### src/rtl/wb_spi_sram_bridge_if.sv
// Wishbone-classic bus bundle between the core master and the SPI memory bridge.
// Latency: none, wires only.
// Backpressure: the slave stalls the master simply by withholding ack_o.
interface wb_spi_sram_bridge_if #(
    parameter int ADR_WIDTH  = 23,
    parameter int DATA_BYTES = 1
);
    logic                      cyc_i;
    logic                      stb_i;
    logic [ADR_WIDTH-1:0]      adr_i;
    logic                      we_i;
    logic [8*DATA_BYTES-1:0]   dat_i;
    logic                      ack_o;
    logic                      err_o;
    logic                      rty_o;
    logic [8*DATA_BYTES-1:0]   dat_o;

    modport master (
        output cyc_i, stb_i, adr_i, we_i, dat_i,
        input  ack_o, err_o, rty_o, dat_o
    );

    modport slave (
        input  cyc_i, stb_i, adr_i, we_i, dat_i,
        output ack_o, err_o, rty_o, dat_o
    );
endinterface

### src/rtl/wb_spi_sram_bridge.sv
// Wishbone-classic slave turning each access into an SPI memory frame (cmd, address, data), MSB-first, mode 0.
// Latency: ack at cycle 1+2*CLK_DIV*N after the strobe is sampled (N = frame bits); deselect gap of >= CLK_DIV cycles after.
// Backpressure: ack is withheld for the whole frame; build with SEQ_BURST_EN to keep ss_n low and continue contiguous accesses.
module wb_spi_sram_bridge #(
    parameter int ADR_WIDTH      = 23,
    parameter int SPI_ADDR_BYTES = 3,
    parameter int DATA_BYTES     = 1,
    parameter int CLK_DIV        = 1
) (
    input  logic                clk_i,
    input  logic                rst_i,
    wb_spi_sram_bridge_if.slave wb,
    output logic                sck,
    output logic                mosi,
    input  logic                miso,
    output logic                ss_n
);

    localparam int DW    = 8 * DATA_BYTES;
    localparam int AW    = 8 * SPI_ADDR_BYTES;
    localparam int FW    = 8 + AW + DW;
    localparam int BIT_W = $clog2(FW);
    localparam int DIV_W = (CLK_DIV > 1) ? $clog2(CLK_DIV) : 1;

    localparam logic [BIT_W-1:0] FULL_LAST = BIT_W'(FW - 1);
    localparam logic [DIV_W-1:0] DIV_LAST  = DIV_W'(CLK_DIV - 1);
`ifdef SEQ_BURST_EN
    localparam logic [BIT_W-1:0] DATA_LAST = BIT_W'(DW - 1);
    localparam logic             ACK_SS_N  = 1'b0;
`else
    localparam logic             ACK_SS_N  = 1'b1;
`endif

    typedef enum logic [2:0] {
        IDLE  = 3'd0,
        SHIFT = 3'd1,
        ACK   = 3'd2,
`ifdef SEQ_BURST_EN
        GAP   = 3'd3,
        HOLD  = 3'd4
`else
        GAP   = 3'd3
`endif
    } state_t;

    state_t             state_q, state_d;
    logic [DIV_W-1:0]   div_q, div_d;
    logic [BIT_W-1:0]   bit_q, bit_d;
    logic [FW-1:0]      sh_q, sh_d;
    logic [DW-1:0]      rx_q, rx_d;
    logic [DW-1:0]      dat_q, dat_d;
    logic               we_q, we_d;
    logic               sck_q, sck_d;
    logic               ss_n_q, ss_n_d;
    logic               ack_q, ack_d;
    logic               req;
`ifdef SEQ_BURST_EN
    logic [ADR_WIDTH-1:0] adr_q, adr_d;
    logic [ADR_WIDTH-1:0] next_adr;
    logic                 contiguous;
`endif

    // Wire data bytes are sent/received lowest byte first, so the bus word is byte-reversed against the frame.
    function automatic logic [DW-1:0] byte_rev(input logic [DW-1:0] v);
        logic [DW-1:0] r;
        r = '0;
        for (int k = 0; k < DATA_BYTES; k++) begin
            r[8*(DATA_BYTES-1-k) +: 8] = v[8*k +: 8];
        end
        return r;
    endfunction

    // Command, zero-extended address, then data (zeros on reads).
    function automatic logic [FW-1:0] full_frame(input logic we,
                                                 input logic [ADR_WIDTH-1:0] adr,
                                                 input logic [DW-1:0] dat);
        logic [AW-1:0] a;
        a = '0;
        a[ADR_WIDTH-1:0] = adr;
        return {(we ? 8'h02 : 8'h03), a, (we ? byte_rev(dat) : {DW{1'b0}})};
    endfunction

    assign req = wb.cyc_i & wb.stb_i;

`ifdef SEQ_BURST_EN
    assign next_adr   = adr_q + ADR_WIDTH'(DATA_BYTES);
    assign contiguous = (wb.we_i == we_q) && (wb.adr_i == next_adr);
`endif

    // Next-state and datapath decode; every register holds unless a branch below changes it.
    always_comb begin
        state_d = state_q;
        div_d   = div_q;
        bit_d   = bit_q;
        sh_d    = sh_q;
        rx_d    = rx_q;
        dat_d   = dat_q;
        we_d    = we_q;
        sck_d   = sck_q;
        ss_n_d  = ss_n_q;
        ack_d   = 1'b0;
`ifdef SEQ_BURST_EN
        adr_d   = adr_q;
`endif
        case (state_q)
            IDLE: begin
                if (req) begin
                    we_d    = wb.we_i;
                    sh_d    = full_frame(wb.we_i, wb.adr_i, wb.dat_i);
                    bit_d   = FULL_LAST;
                    div_d   = '0;
                    sck_d   = 1'b0;
                    ss_n_d  = 1'b0;
                    state_d = SHIFT;
`ifdef SEQ_BURST_EN
                    adr_d   = wb.adr_i;
`endif
                end
            end
            SHIFT: begin
                if (!req) begin
                    // Master gave up: deselect immediately, no ack, read data untouched.
                    sck_d   = 1'b0;
                    ss_n_d  = 1'b1;
                    sh_d    = '0;
                    div_d   = '0;
                    state_d = GAP;
                end else if (div_q != DIV_LAST) begin
                    div_d = div_q + DIV_W'(1);
                end else begin
                    div_d = '0;
                    if (!sck_q) begin
                        sck_d = 1'b1;
                        rx_d  = {rx_q[DW-2:0], miso};
                    end else begin
                        sck_d = 1'b0;
                        if (bit_q == '0) begin
                            ack_d   = 1'b1;
                            ss_n_d  = ACK_SS_N;
                            sh_d    = '0;
                            state_d = ACK;
                            if (!we_q) begin
                                dat_d = byte_rev(rx_q);
                            end
                        end else begin
                            bit_d = bit_q - BIT_W'(1);
                            sh_d  = {sh_q[FW-2:0], 1'b0};
                        end
                    end
                end
            end
            ACK: begin
                div_d = '0;
`ifdef SEQ_BURST_EN
                if (wb.cyc_i) begin
                    state_d = HOLD;
                end else begin
                    ss_n_d  = 1'b1;
                    state_d = GAP;
                end
`else
                ss_n_d  = 1'b1;
                state_d = GAP;
`endif
            end
            GAP: begin
                if (div_q == DIV_LAST) begin
                    div_d   = '0;
                    state_d = IDLE;
                end else begin
                    div_d = div_q + DIV_W'(1);
                end
            end
`ifdef SEQ_BURST_EN
            HOLD: begin
                if (!wb.cyc_i) begin
                    ss_n_d  = 1'b1;
                    div_d   = '0;
                    state_d = GAP;
                end else if (wb.stb_i) begin
                    if (contiguous) begin
                        // Memory auto-increments: only the data bytes go on the wire.
                        adr_d   = wb.adr_i;
                        sh_d    = {(wb.we_i ? byte_rev(wb.dat_i) : {DW{1'b0}}), {(FW-DW){1'b0}}};
                        bit_d   = DATA_LAST;
                        div_d   = '0;
                        state_d = SHIFT;
                    end else begin
                        // Strobe stays pending and is taken as a full frame once IDLE is reached.
                        ss_n_d  = 1'b1;
                        div_d   = '0;
                        state_d = GAP;
                    end
                end
            end
`endif
            default: begin
                sck_d   = 1'b0;
                ss_n_d  = 1'b1;
                sh_d    = '0;
                div_d   = '0;
                state_d = IDLE;
            end
        endcase
    end

    // State and datapath registers with synchronous reset.
    always_ff @(posedge clk_i) begin
        if (rst_i) begin
            state_q <= IDLE;
            div_q   <= '0;
            bit_q   <= '0;
            sh_q    <= '0;
            rx_q    <= '0;
            dat_q   <= '0;
            we_q    <= 1'b0;
            sck_q   <= 1'b0;
            ss_n_q  <= 1'b1;
            ack_q   <= 1'b0;
`ifdef SEQ_BURST_EN
            adr_q   <= '0;
`endif
        end else begin
            state_q <= state_d;
            div_q   <= div_d;
            bit_q   <= bit_d;
            sh_q    <= sh_d;
            rx_q    <= rx_d;
            dat_q   <= dat_d;
            we_q    <= we_d;
            sck_q   <= sck_d;
            ss_n_q  <= ss_n_d;
            ack_q   <= ack_d;
`ifdef SEQ_BURST_EN
            adr_q   <= adr_d;
`endif
        end
    end

    assign sck       = sck_q;
    assign mosi      = sh_q[FW-1];
    assign ss_n      = ss_n_q;
    assign wb.ack_o  = ack_q;
    assign wb.err_o  = 1'b0;
    assign wb.rty_o  = 1'b0;
    assign wb.dat_o  = dat_q;

endmodule

### src/flat_wrapper.sv
// flat-port wrapper written by rule: the top's interface ports become plain ports
module wb_spi_sram_bridge_flat 
#(
    parameter int ADR_WIDTH      = 23,
    parameter int SPI_ADDR_BYTES = 3,
    parameter int DATA_BYTES     = 1,
    parameter int CLK_DIV        = 1
)
  (clk_i, rst_i, sck, mosi, miso, ss_n, wb_cyc_i, wb_stb_i, wb_adr_i, wb_we_i, wb_dat_i, wb_ack_o, wb_err_o, wb_rty_o, wb_dat_o);
  wb_spi_sram_bridge_if #(.ADR_WIDTH(ADR_WIDTH), .DATA_BYTES(DATA_BYTES)) wb_i ();
  input  logic clk_i;
  input  logic rst_i;
  output logic sck;
  output logic mosi;
  input  logic miso;
  output logic ss_n;
  input wire logic [$bits(wb_i.cyc_i)-1:0] wb_cyc_i;
  input wire logic [$bits(wb_i.stb_i)-1:0] wb_stb_i;
  input wire logic [$bits(wb_i.adr_i)-1:0] wb_adr_i;
  input wire logic [$bits(wb_i.we_i)-1:0] wb_we_i;
  input wire logic [$bits(wb_i.dat_i)-1:0] wb_dat_i;
  output wire logic [$bits(wb_i.ack_o)-1:0] wb_ack_o;
  output wire logic [$bits(wb_i.err_o)-1:0] wb_err_o;
  output wire logic [$bits(wb_i.rty_o)-1:0] wb_rty_o;
  output wire logic [$bits(wb_i.dat_o)-1:0] wb_dat_o;
  assign wb_i.cyc_i = wb_cyc_i;
  assign wb_i.stb_i = wb_stb_i;
  assign wb_i.adr_i = wb_adr_i;
  assign wb_i.we_i = wb_we_i;
  assign wb_i.dat_i = wb_dat_i;
  assign wb_ack_o = wb_i.ack_o;
  assign wb_err_o = wb_i.err_o;
  assign wb_rty_o = wb_i.rty_o;
  assign wb_dat_o = wb_i.dat_o;
  wb_spi_sram_bridge #(.ADR_WIDTH(ADR_WIDTH), .SPI_ADDR_BYTES(SPI_ADDR_BYTES), .DATA_BYTES(DATA_BYTES), .CLK_DIV(CLK_DIV)) u_core (.clk_i(clk_i), .rst_i(rst_i), .wb(wb_i), .sck(sck), .mosi(mosi), .miso(miso), .ss_n(ss_n));
endmodule
### config.mk
export PLATFORM = asap7
export DESIGN_NAME = wb_spi_sram_bridge_flat
export DESIGN_NICKNAME = d
export VERILOG_FILES = /design/src/rtl/wb_spi_sram_bridge_if.sv /design/src/rtl/wb_spi_sram_bridge.sv /design/src/flat_wrapper.sv
export SDC_FILE = /design/constraint.sdc
export NUM_CORES = 1
export LEC_CHECK = 0
export BUFFER_PORTS_ARGS = -buffer_cell BUFx2_ASAP7_75t_R
export CORE_MARGIN = 1.2
export CORE_UTILIZATION = 50
export CORNER = TC
export CTS_CLUSTER_DIAMETER = 50
export DETAILED_ROUTE_END_ITERATION = 10
export PLACE_DENSITY = 0.75
export SYNTH_ARGS = -nofsm -noshare
export SYNTH_HDL_FRONTEND = slang
export SYNTH_SLANG_ARGS = --single-unit
### constraint.sdc
# times in ps, capacitances in fF
create_clock -name clk_i -period 500 [get_ports clk_i]
set_clock_uncertainty 15 [all_clocks]
set_input_delay 50 -clock clk_i [delete_from_list [all_inputs] [get_ports clk_i]]
set_output_delay 50 -clock clk_i [all_outputs]
set_load 2 [all_outputs]
==> metrics.txt, run 1 <==
Chip Height=12.2 um; number of synthesis warnings=1; count of cell types in the netlist=33; Worst Tran Pin Value=141 ps; clock latency on the worst-skew pair=66 ps; worst r2r path cells=5; required time of the critical path=538 ps; fin crit period=387 ps; First-pass DRT Iterations=6; Max VDD drop=0.00235 V; FILL cells=475; Area growth, synth to finish=9.76%; clock power share=28.9%; fraction of layout cells with a size suffix above 1=35.1%; total number of vias=3409; Clock Tree Root=BUFx2; site row count=35; register area share after synthesis=41.5%; Psw=0.000117 W; CTS tree=done; CORE AREA=91.9 um2; Cell Pwr Density=7160 nW/um2; IO buf count=48; min setup slack post-route=113 ps; grt ovf=0; DRT M2 WL=352 um; RSZ-0062 raised after global routing=no; Finish-stage setup viols=0; Async SR Flop Fraction=0%; vias in the first global route=3260; DRT iter0 DRCs=146; Hold Path Stages=2; global route hottest layer=M2; Hold WS=7.76 ps; final worst-path cycle share=77.3%; drt total wl=856 um; grt M4 use=2.85%; Post-DRT Antenna Nets=0; Max Freq=2590 MHz; post-synthesis cell count=368; Die Span X=12.2 um; detailed-route DRC error count=0; Gate power share=20.0%; Ant. Diodes=0; cts bufs inserted=9; slew margin rel.=55.9%; # clock sinks=68; kind of critical path=register to register; #FFs+latches synth=68; max_cap viols=0; DR WL M4=78 um; Leak=42.5 nW; WL per Instance=1.81 um; Clock Tree Buf Depth=2; Post-DP HPWL=571 um; WL M3=393 um; Final Hold Vio Count=0; RePlAce Congestion=0.519; commonest non-fill, non-tap cells in the layout=68 x DFFHQNx1, 58 x INVx1, 58 x BUFx2; routing usage on M2=16.5%; Setup crit start kind=register; CP arrival=424 ps; Syn Area/Cell=0.130 um2; Mapped Area=47.8 um2; Slew Viols, Final=0; HP Class=input port to register; Top-Level Pins=51; vias per inst=7.22; htree depth=3; clk slew on worst S/H paths=38 ps; Reg power frac=51.1%; setup_tns=0 ps; Initial Utilization=52.0%; switching share of power=31.1%; worst-path maximum fanout=23; Internal Power=0.000259 W; Place WS=120 ps; DIE AREA=148 um2; DP Cell Count=455; largest net degree at the start of global routing=43; first-pass GRT wire length=1440 um; status=finished clean; fin nets=434; leading cell type in the layout, fill and taps excluded=DFFHQNx1; Layout Cells excl Fill=472; M3 Use GR=13.6%; CP endpoint kind=register; gr usage total=7.17%; Post-synth top flop=DFFHQNx1
[per-layer routing]
layer | share of wire, % | up-vias
M7 | 0 | -
M3 | 46 | 203
M2 | 41 | 1800
M6 | 0.12 | 0
M4 | 9.1 | 35
M5 | 3.5 | 2
M1 | - | 1369
[cell families after synthesis]
group	count (synthesis)	share of synthesized area, %
other	1	0.0915
AO/OA/AOI/OAI	110	28.2
flip-flops	68	41.5
AND/OR/NAND/NOR	93	18.2
buffers and inverters	96	12.1
[metrics by stage]
step                      power [W]  instance area [um2]  util [%]
after global placement     0.000273                 50.8      55.3
after detailed placement   0.000274                 50.8      55.3
after floorplan            0.000268                 47.8         -
final                      0.000376                 52.5      57.1
after CTS                  0.000377                 52.5      57.1
after global routing       0.000388                 52.5      57.1
[path summary, 6_finish.rpt]
path                                        start  slack [ps]               to
worst max-delay path            u_core.state_q[0]         113  u_core.sh_q[32]
worst min-delay path                        rst_i           8  u_core.bit_q[5]
worst max register to register  u_core.state_q[0]         113  u_core.sh_q[32]
worst min register to register    u_core.bit_q[5]          41  u_core.bit_q[5]
[timing repair]
| item | CTS | global route |
|---|---|---|
| endpoints found under the setup margin | 0 | 0 |
| hold endpoints to repair | 1 | 0 |
| hold buffers | 1 | 0 |
| gates resized for setup | 0 | 0 |
| setup buffers | 0 | 0 |
[registers in the layout (all words and copies together) (netlist names)]
register and count:
u_core.bit_q 6, u_core.rx_q 8, u_core.sck 1, u_core.sh_q 40
u_core.ss_n 1, u_core.state_q 2, u_core.wb.ack_o 1, u_core.wb.dat_o 8
u_core.we_q 1
[cell type report]
cell class                      instances  area [um2]  area share (%)
Clock buffer                           10        1.09            2.08
Timing Repair Buffer                   53        4.04            7.70
Multi-Input combinational cell        203        22.2            42.2
Tie cell                                2      0.0875           0.167
Clock inverter                          6       0.539            1.03
Sequential cell                        68        19.8            37.8
Tap cell                               70        2.04            3.89
Inverter                               60        2.67            5.09
[synthesized netlist by cell type (4+ instances only)]
cell,count,area [um2]
AND2x2,7,0.612
AND3x1,6,0.525
AND4x1,10,1.02
AO21x1,4,0.350
AO32x1,37,4.32
AOI211x1,9,1.57
BUFx2,21,1.53
BUFx3,9,0.787
DFFHQNx1,68,19.8
INVx1,58,2.54
NAND2x1,43,3.76
NOR2x1,7,0.612
OA211x2,49,5.72
OR3x1,5,0.437
OR4x1,5,0.510
[power by group through the flow]
| stage | clock network, W | registers, W | logic [W] |
|---|---|---|---|
| final | 0.000109 | 0.000192 | 0.0000751 |
| after global routing | 0.000115 | 0.000193 | 0.0000797 |
| after global placement | 0 | 0.000199 | 0.0000738 |
| after CTS | 0.000110 | 0.000192 | 0.0000751 |
| after detailed placement | 0 | 0.000199 | 0.0000744 |
| after floorplan | 0 | 0.000196 | 0.0000724 |
[critical path, cell delays in order (launching register included)]
cell and delay, ps:
DFFHQNx1 107, INVx1 49, AND3x1 80, BUFx3 53, AO33x2 38, OA211x2 27
Note: power is estimated with default switching activity, not from simulation.
==> run 2, diff against run 1 <==
Settings changed: ABC_AREA set to 1, PLACE_DENSITY 0.75 to 0.77.
Clock period 500 ps to 325 ps, I/O delays scaled along.
==> run 2 against run 1 <==
Global-route usage fell by 0.11 points. Sequential power increased by 71%. Critical endpoint is now u_core.sh_q[24]. Die area grew 15%. Critical path type unchanged. Non-clock buffer count is 35 higher. First-iteration DRC count is 42% lower.
==> metrics.txt, run 2 <==
status=finished clean (unchanged); Die Span X=13.1 um (was 12.2 um); power consumption=0.000754 W (was 0.000376 W); Clock Tree Root=BUFx4 (was BUFx2); post-synthesis cell count=457 (was 368); Buf+Inv Stages, Crit Path=2 (unchanged); #FFs+latches synth=68 (unchanged); Synth area leaders=DFFHQNx1 35%, NAND2x1 11%, NOR2x1 11%, NOR2x2 8.7%, AO21x1 6.7% (was DFFHQNx1 41%, OA211x2 12%, AO32x1 9.0%, NAND2x1 7.9%, INVx1 5.3%); kind of critical path=register to register (unchanged); Initial Utilization=51.0% (was 52.0%); DRT iter0 DRCs=85 (was 146); CP peak stage delay=74 ps (was 107 ps); Syn Area/Cell=0.125 um2 (was 0.130 um2); detailed-route DRC error count=0 (unchanged); cell taking the most area after synthesis=DFFHQNx1 (unchanged); fin crit period=319 ps (was 387 ps); RePlAce Congestion=0.525 (was 0.519); most frequent cell after synthesis=NAND2x1 (was DFFHQNx1); slew margin rel.=69.3% (was 55.9%); Slew Viols, Final=0 (unchanged); CP delay by family, top=simple AND/OR/NAND/NOR gates (was flip-flops); max reg flops=40 (unchanged); most frequent cells after synthesis=75 x NAND2x1, 72 x NOR2x1, 68 x DFFHQNx1 (was 68 x DFFHQNx1, 58 x INVx1, 49 x OA211x2); fin nets=569 (was 434); top-area cell type share of the netlist area=34.7% (was 41.5%); cell mode on critical path=NOR2x2; RSZ-0062 raised after global routing=no (unchanged); count of cell types in the netlist=23 (was 33); min setup slack post-route=5.71 ps (was 113 ps); commonest non-fill, non-tap cells in the layout=77 x BUFx2, 74 x NAND2x1, 72 x NOR2x1 (was 68 x DFFHQNx1, 58 x INVx1, 58 x BUFx2); CP arrival=355 ps (was 424 ps); cts bufs inserted=9 (unchanged); Leak=52.8 nW (was 42.5 nW); Setup crit start kind=register (unchanged); DR WL M4=65 um (was 78 um); Clock Tree Buf Depth=2 (unchanged); Chip Height=13.1 um (was 12.2 um); IO buf count=48 (unchanged); Max VDD drop=0.00497 V (was 0.00235 V); Max Freq=3130 MHz (was 2590 MHz); fraction of layout cells with a size suffix above 1=33.5% (was 35.1%); Mapped Area=57.1 um2 (was 47.8 um2); Post-DP HPWL=655 um (was 571 um); total number of vias=3726 (was 3409); Largest Register=u_core.sh_q (unchanged); # clock sinks=68 (unchanged); Final Hold Vio Count=0 (unchanged); setup_tns=0 ps (unchanged); register area share after synthesis=34.7% (was 41.5%); number of synthesis warnings=1 (unchanged); HP Class=input port to register (unchanged); final worst-path cycle share=98.2% (was 77.3%); DRT M2 WL=379 um (was 352 um); Top-Level Pins=51 (unchanged); largest net degree at the start of global routing=34 (was 43); CTS tree=done (unchanged); WL M3=445 um (was 393 um); grt ovf=0 (unchanged); Place WS=4.62 ps (was 120 ps); CP max-delay cell=DFFHQNx2 (was DFFHQNx1); required time of the critical path=361 ps (was 538 ps); CP Cell Sequence=INVx1, NOR2x1, NAND2x2, NOR2x2, NOR2x2, BUFx10, NAND2x1, NOR2x1, NOR2x2 (was INVx1, AND3x1, BUFx3, AO33x2, OA211x2); drt total wl=916 um (was 856 um); clock latency on the worst-skew pair=62 ps (was 66 ps); Post-synth top flop=DFFHQNx1 (unchanged); gr usage total=7.07% (was 7.17%); vias per inst=6.08 (was 7.22); Placed Area=61.4 um2 (was 50.8 um2); Cell Pwr Density=11600 nW/um2 (was 7160 nW/um2); WL per Instance=1.49 um (was 1.81 um); Area growth, synth to finish=14.0% (was 9.76%); CP endpoint kind=register (unchanged); First-pass DRT Iterations=2 (was 6); clk slew on worst S/H paths=21 ps (was 38 ps); Ant. Diodes=0 (unchanged); vias in the first global route=3709 (was 3260); Async SR Flop Fraction=0% (unchanged); first-pass GRT wire length=1600 um (was 1440 um); DIE AREA=171 um2 (was 148 um2); Post-DRT Antenna Nets=0 (unchanged); max_cap viols=0 (unchanged); CORE AREA=112 um2 (was 91.9 um2); Final Instance Area=65.1 um2 (was 52.5 um2); Worst Tran Pin Value=98.3 ps (was 141 ps); site row count=39 (was 35); worst-path maximum fanout=33 (was 23); leading cell type in the layout, fill and taps excluded=BUFx2 (was DFFHQNx1); Finish-stage setup viols=0 (unchanged); htree depth=3 (unchanged)
-- run 2: changes by cell type in the layout (fill, tap and decap cells not counted), moves of 9 or more --
cell,previous run,this run
OA21x2,3,26
INVx1,58,41
NOR2x2,0,34
NAND2x1,43,74
NOR2x1,7,72
AND4x1,10,0
AO21x1,3,44
AOI21x1,2,22
AO32x1,37,0
BUFx2,58,77
OA211x2,49,0
BUFx4,0,9
OAI21x1,2,22
-- run 2: worst reg2reg max path, stage delays in order, from the launching register on --
cell      delay (ps)
DFFHQNx2          74
INVx1             20
NOR2x1            26
NAND2x2           21
NOR2x2            30
NOR2x2            17
BUFx10            30
NAND2x1           45
NOR2x1            19
NOR2x2            12
-- run 2: area by class of cell --
cell class | count | area (um2)
Clock buffer | 13 | 1.43
Clock inverter | 1 | 0.0729
Fill cell | 588 | 46.9
Inverter | 44 | 2.00
Multi-Input combinational cell | 319 | 32.5
Sequential cell | 68 | 19.8
Tap cell | 78 | 2.27
Tie cell | 2 | 0.0875
Timing Repair Buffer | 88 | 6.94
-- run 2: where the power goes --
group          internal (W)  total, W  switching (W)
clock             0.0000779  0.000161      0.0000832
combinational      0.000103  0.000265       0.000162
sequential         0.000303  0.000328      0.0000243
-- run 2: layer usage --
metal  GRT usage, %  up-vias  share of wire, %
M5             2.09        0               2.8
M7                0        -                 0
M1                -     1579                 -
M2             16.2     1978                41
M6                0        0                 0
M3             13.7      134                49
M4             2.55       35               7.1
-- run 2: through the flow --
stage                     utilization [%]  hold slack (ps)  instances
after floorplan                         -             28.3        458
after global placement               54.8             45.1        570
after detailed placement             54.8             45.2        570
after CTS                            57.9             7.28        612
after global routing                 58.1             7.98        613
final                                58.1             9.40        613
-- run 2: timing repair --
item                                    CTS  global route
hold endpoints to repair                 36             0
hold buffers                             28             0
setup buffers                             0             1
resized for setup                         0             3
endpoints found under the setup margin    0            23
-- run 2: cells by family (layout without fill, tap and decap cells) --
| logic type | count (synthesis) | count (layout) | synth area share [%] |
|---|---|---|---|
| and+or+nand+nor | 203 | 203 | 35.7 |
| DFF | 68 | 68 | 34.7 |
| AOI/OAI and AO/OA | 116 | 116 | 21.1 |
| buffers and inverters | 69 | 146 | 8.43 |
| other | 1 | 2 | 0.0766 |
-- run 2: path summary, 6_finish.rpt --
kind | from | end | cells past startpoint | slack (ps)
setup / recovery | u_core.state_q[1] | u_core.sh_q[24] | 9 | 6
hold / removal | wb_dat_i[7] | u_core.sh_q[7] | 6 | 9
setup reg to reg | u_core.state_q[1] | u_core.sh_q[24] | 9 | 6
hold reg to reg | u_core.wb.dat_o[2] | u_core.wb.dat_o[2] | 3 | 48
==> run 3, diff against run 2 <==
Settings changed: BUFFER_PORTS_ARGS -buffer_cell BUFx2_ASAP7_75t_R to unset, DONT_BUFFER_PORTS set to 1, PLACE_DENSITY 0.77 to 0.73, SKIP_CTS_REPAIR_TIMING set to 1.
==> run 3 against run 2 <==
Register-to-register slack better by 16 ps. Count of clock-buffer cells in the layout is 3 lower. Sequential share of layout area grew 0.46 points. Global-route usage fell by 0.43 points. Non-clock buffer count is 13 lower. Final cell count fell by 2.0%. Utilization shrank 0.87 points. Clock power is 2% higher. First-iteration DRC count is 32% lower. Combinational power increased by 2%. Maximum frequency is 5.2% higher. Sequential cell count unchanged. Critical path type unchanged.
==> metrics.txt, run 3 (synthesized netlist as in run 2, its figures left out) <==
Leak=51.5 nW (was 52.8 nW); CP max-delay cell=DFFHQNx2 (unchanged); DRT iter0 DRCs=58 (was 85); multi-input logic area=32.4 um2 (was 32.5 um2); switching share of power=37.0% (was 35.7%); vias per inst=6.05 (was 6.08); largest net degree at the start of global routing=59 (was 34); fin crit period=304 ps (was 319 ps); clk slew on worst S/H paths=23 ps (was 21 ps); site row count=39 (unchanged); CORE AREA=112 um2 (unchanged); HP Class=input port to register (unchanged); Area growth, synth to finish=12.3% (was 14.0%); setup_tns=0 ps (unchanged); Setup crit start=u_core.state_q[0] (was u_core.state_q[1]); cell mode on critical path=NAND2x2 (was NOR2x2); cts bufs inserted=9 (unchanged); Place WS=0.888 ps (was 4.62 ps); CP endpoint kind=register (unchanged); CP Cell Sequence=INVx4, NAND2x2, NOR2x2, NAND2x2, NAND2x2, BUFx10, AO21x1, NOR2x2 (was INVx1, NOR2x1, NAND2x2, NOR2x2, NOR2x2, BUFx10, NAND2x1, NOR2x1, NOR2x2); htree depth=3 (unchanged); Post-DRT Antenna Nets=0 (unchanged); Max Freq=3290 MHz (was 3130 MHz); Hold WS=1.42 ps (was 9.40 ps); CTS tree=done (unchanged); Internal Power=0.000480 W (was 0.000484 W); Psw=0.000282 W (was 0.000269 W); status=finished clean (unchanged); First-pass DRT Iterations=2 (unchanged); Chip Height=13.1 um (unchanged); leading cell type in the layout, fill and taps excluded=NAND2x1 (was BUFx2); DP Cell Count=520 (was 570); RePlAce Congestion=0.507 (was 0.525); Worst Tran Pin Value=114 ps (was 98.3 ps); total number of vias=3639 (was 3726); final worst-path cycle share=93.4% (was 98.2%); CP peak stage delay=76 ps (was 74 ps); clock power share=21.7% (was 21.4%); WL per Instance=1.55 um (was 1.49 um); Initial Utilization=51.0% (unchanged); max reg flops=40 (unchanged); worst-path maximum fanout=43 (was 33); Post-DP HPWL=636 um (was 655 um); Top-Level Pins=51 (unchanged); commonest non-fill, non-tap cells in the layout=75 x NAND2x1, 72 x NOR2x1, 67 x DFFHQNx1 (was 77 x BUFx2, 74 x NAND2x1, 72 x NOR2x1); Reg power frac=42.9% (was 43.5%); kind of critical path=register to register (unchanged); fraction of layout cells with a size suffix above 1=31.7% (was 33.5%); Setup crit start kind=register (unchanged); detailed-route DRC error count=0 (unchanged); Reg2Reg Setup Slack=21 ps (was 6 ps); Clock Tree Buf Depth=2 (unchanged); Die Span X=13.1 um (unchanged); slew margin rel.=64.4% (was 69.3%); Finish-stage setup viols=0 (unchanged); Max VDD drop=0.00493 V (was 0.00497 V); Final Hold Vio Count=0 (unchanged); required time of the critical path=360 ps (was 361 ps); FILL cells=594 (was 588); grt ovf=0 (unchanged); max_cap viols=0 (unchanged); clock latency on the worst-skew pair=62 ps (about the same); Layout Cells excl Fill=601 (was 613); RR Startpoint=u_core.state_q[0] (was u_core.state_q[1]); DIE AREA=171 um2 (unchanged); worst r2r path cells=8 (was 9); # clock sinks=68 (unchanged); min setup slack post-route=21.4 ps (was 5.71 ps); FF/Latch Area=19.8 um2 (unchanged); first-pass GRT wire length=1490 um (was 1600 um); Gate power share=35.4% (was 35.1%); power consumption=0.000762 W (was 0.000754 W); worst reg2reg path endpoint=u_core.sh_q[21] (was u_core.sh_q[24]); vias in the first global route=3426 (was 3709); Largest Register=u_core.sh_q (unchanged); critical path endpoint=u_core.sh_q[21] (was u_core.sh_q[24]); gr usage total=6.63% (was 7.07%); RSZ-0062 raised after global routing=no (unchanged); Ant. Diodes=0 (unchanged); CP arrival=339 ps (was 355 ps); Cell Pwr Density=11900 nW/um2 (was 11600 nW/um2); drt total wl=934 um (was 916 um); Clock Tree Root=BUFx4 (unchanged); IO buf count=0 (was 48); fin nets=556 (was 569); Slew Viols, Final=0 (unchanged)
run 3: worst max-delay path, delay by kind of cell, from the launching register on:
family / cells / cell delay (ps)
buf+inv: 2 / 49
compound gates: 1 / 37
simple gates: 5 / 101
flops: 1 / 76
run 3: metal layers:
layer | GRT usage (%) | routed length [um]
M5 | 2.72 | 29
M2 | 15.5 | 400
M3 | 11.9 | 444
M7 | 0 | 0
M6 | 0 | 0
M4 | 2.60 | 59
run 3: layout make-up:
cell class	instances	share of cell area (%)
clock buffers	10	1.75
well taps	78	3.55
inverters	44	3.11
clock inverters	5	0.682
repair buffers	75	9.30
tie cells	2	0.136
flip-flops and latches	68	30.9
multi-input cells	319	50.5
run 3: worst min-delay path by stage:
stage	endpoint	depth (start not counted)	startpoint	slack [ps]
finish	u_core.we_q	3	wb_we_i	1
global route	u_core.we_q	4	wb_cyc_i	0.8
CTS	u_core.wb.dat_o[6]	1	rst_i	-54
detailed placement	u_core.wb.dat_o[7]	1	rst_i	17
global placement	u_core.wb.dat_o[4]	1	rst_i	18
floorplan	u_core.rx_q[0]	1	miso	28
run 3: stage by stage:
step           instance area, um2  util, %
3_5_place_dp                 57.6     51.4
5_1_grt                      64.1     57.3
4_1_cts                      59.2     52.8
2_1_floorplan                57.1        -
6_report                     64.1     57.3
3_3_place_gp                 57.6     51.4
run 3: power by group through the flow:
stage               Clock (W)  Sequential, W  Combinational [W]
floorplan                   0       0.000334           0.000247
global placement            0       0.000337           0.000240
detailed placement          0       0.000337           0.000242
CTS                  0.000167       0.000327           0.000243
global route         0.000175       0.000329           0.000284
finish               0.000165       0.000327           0.000270
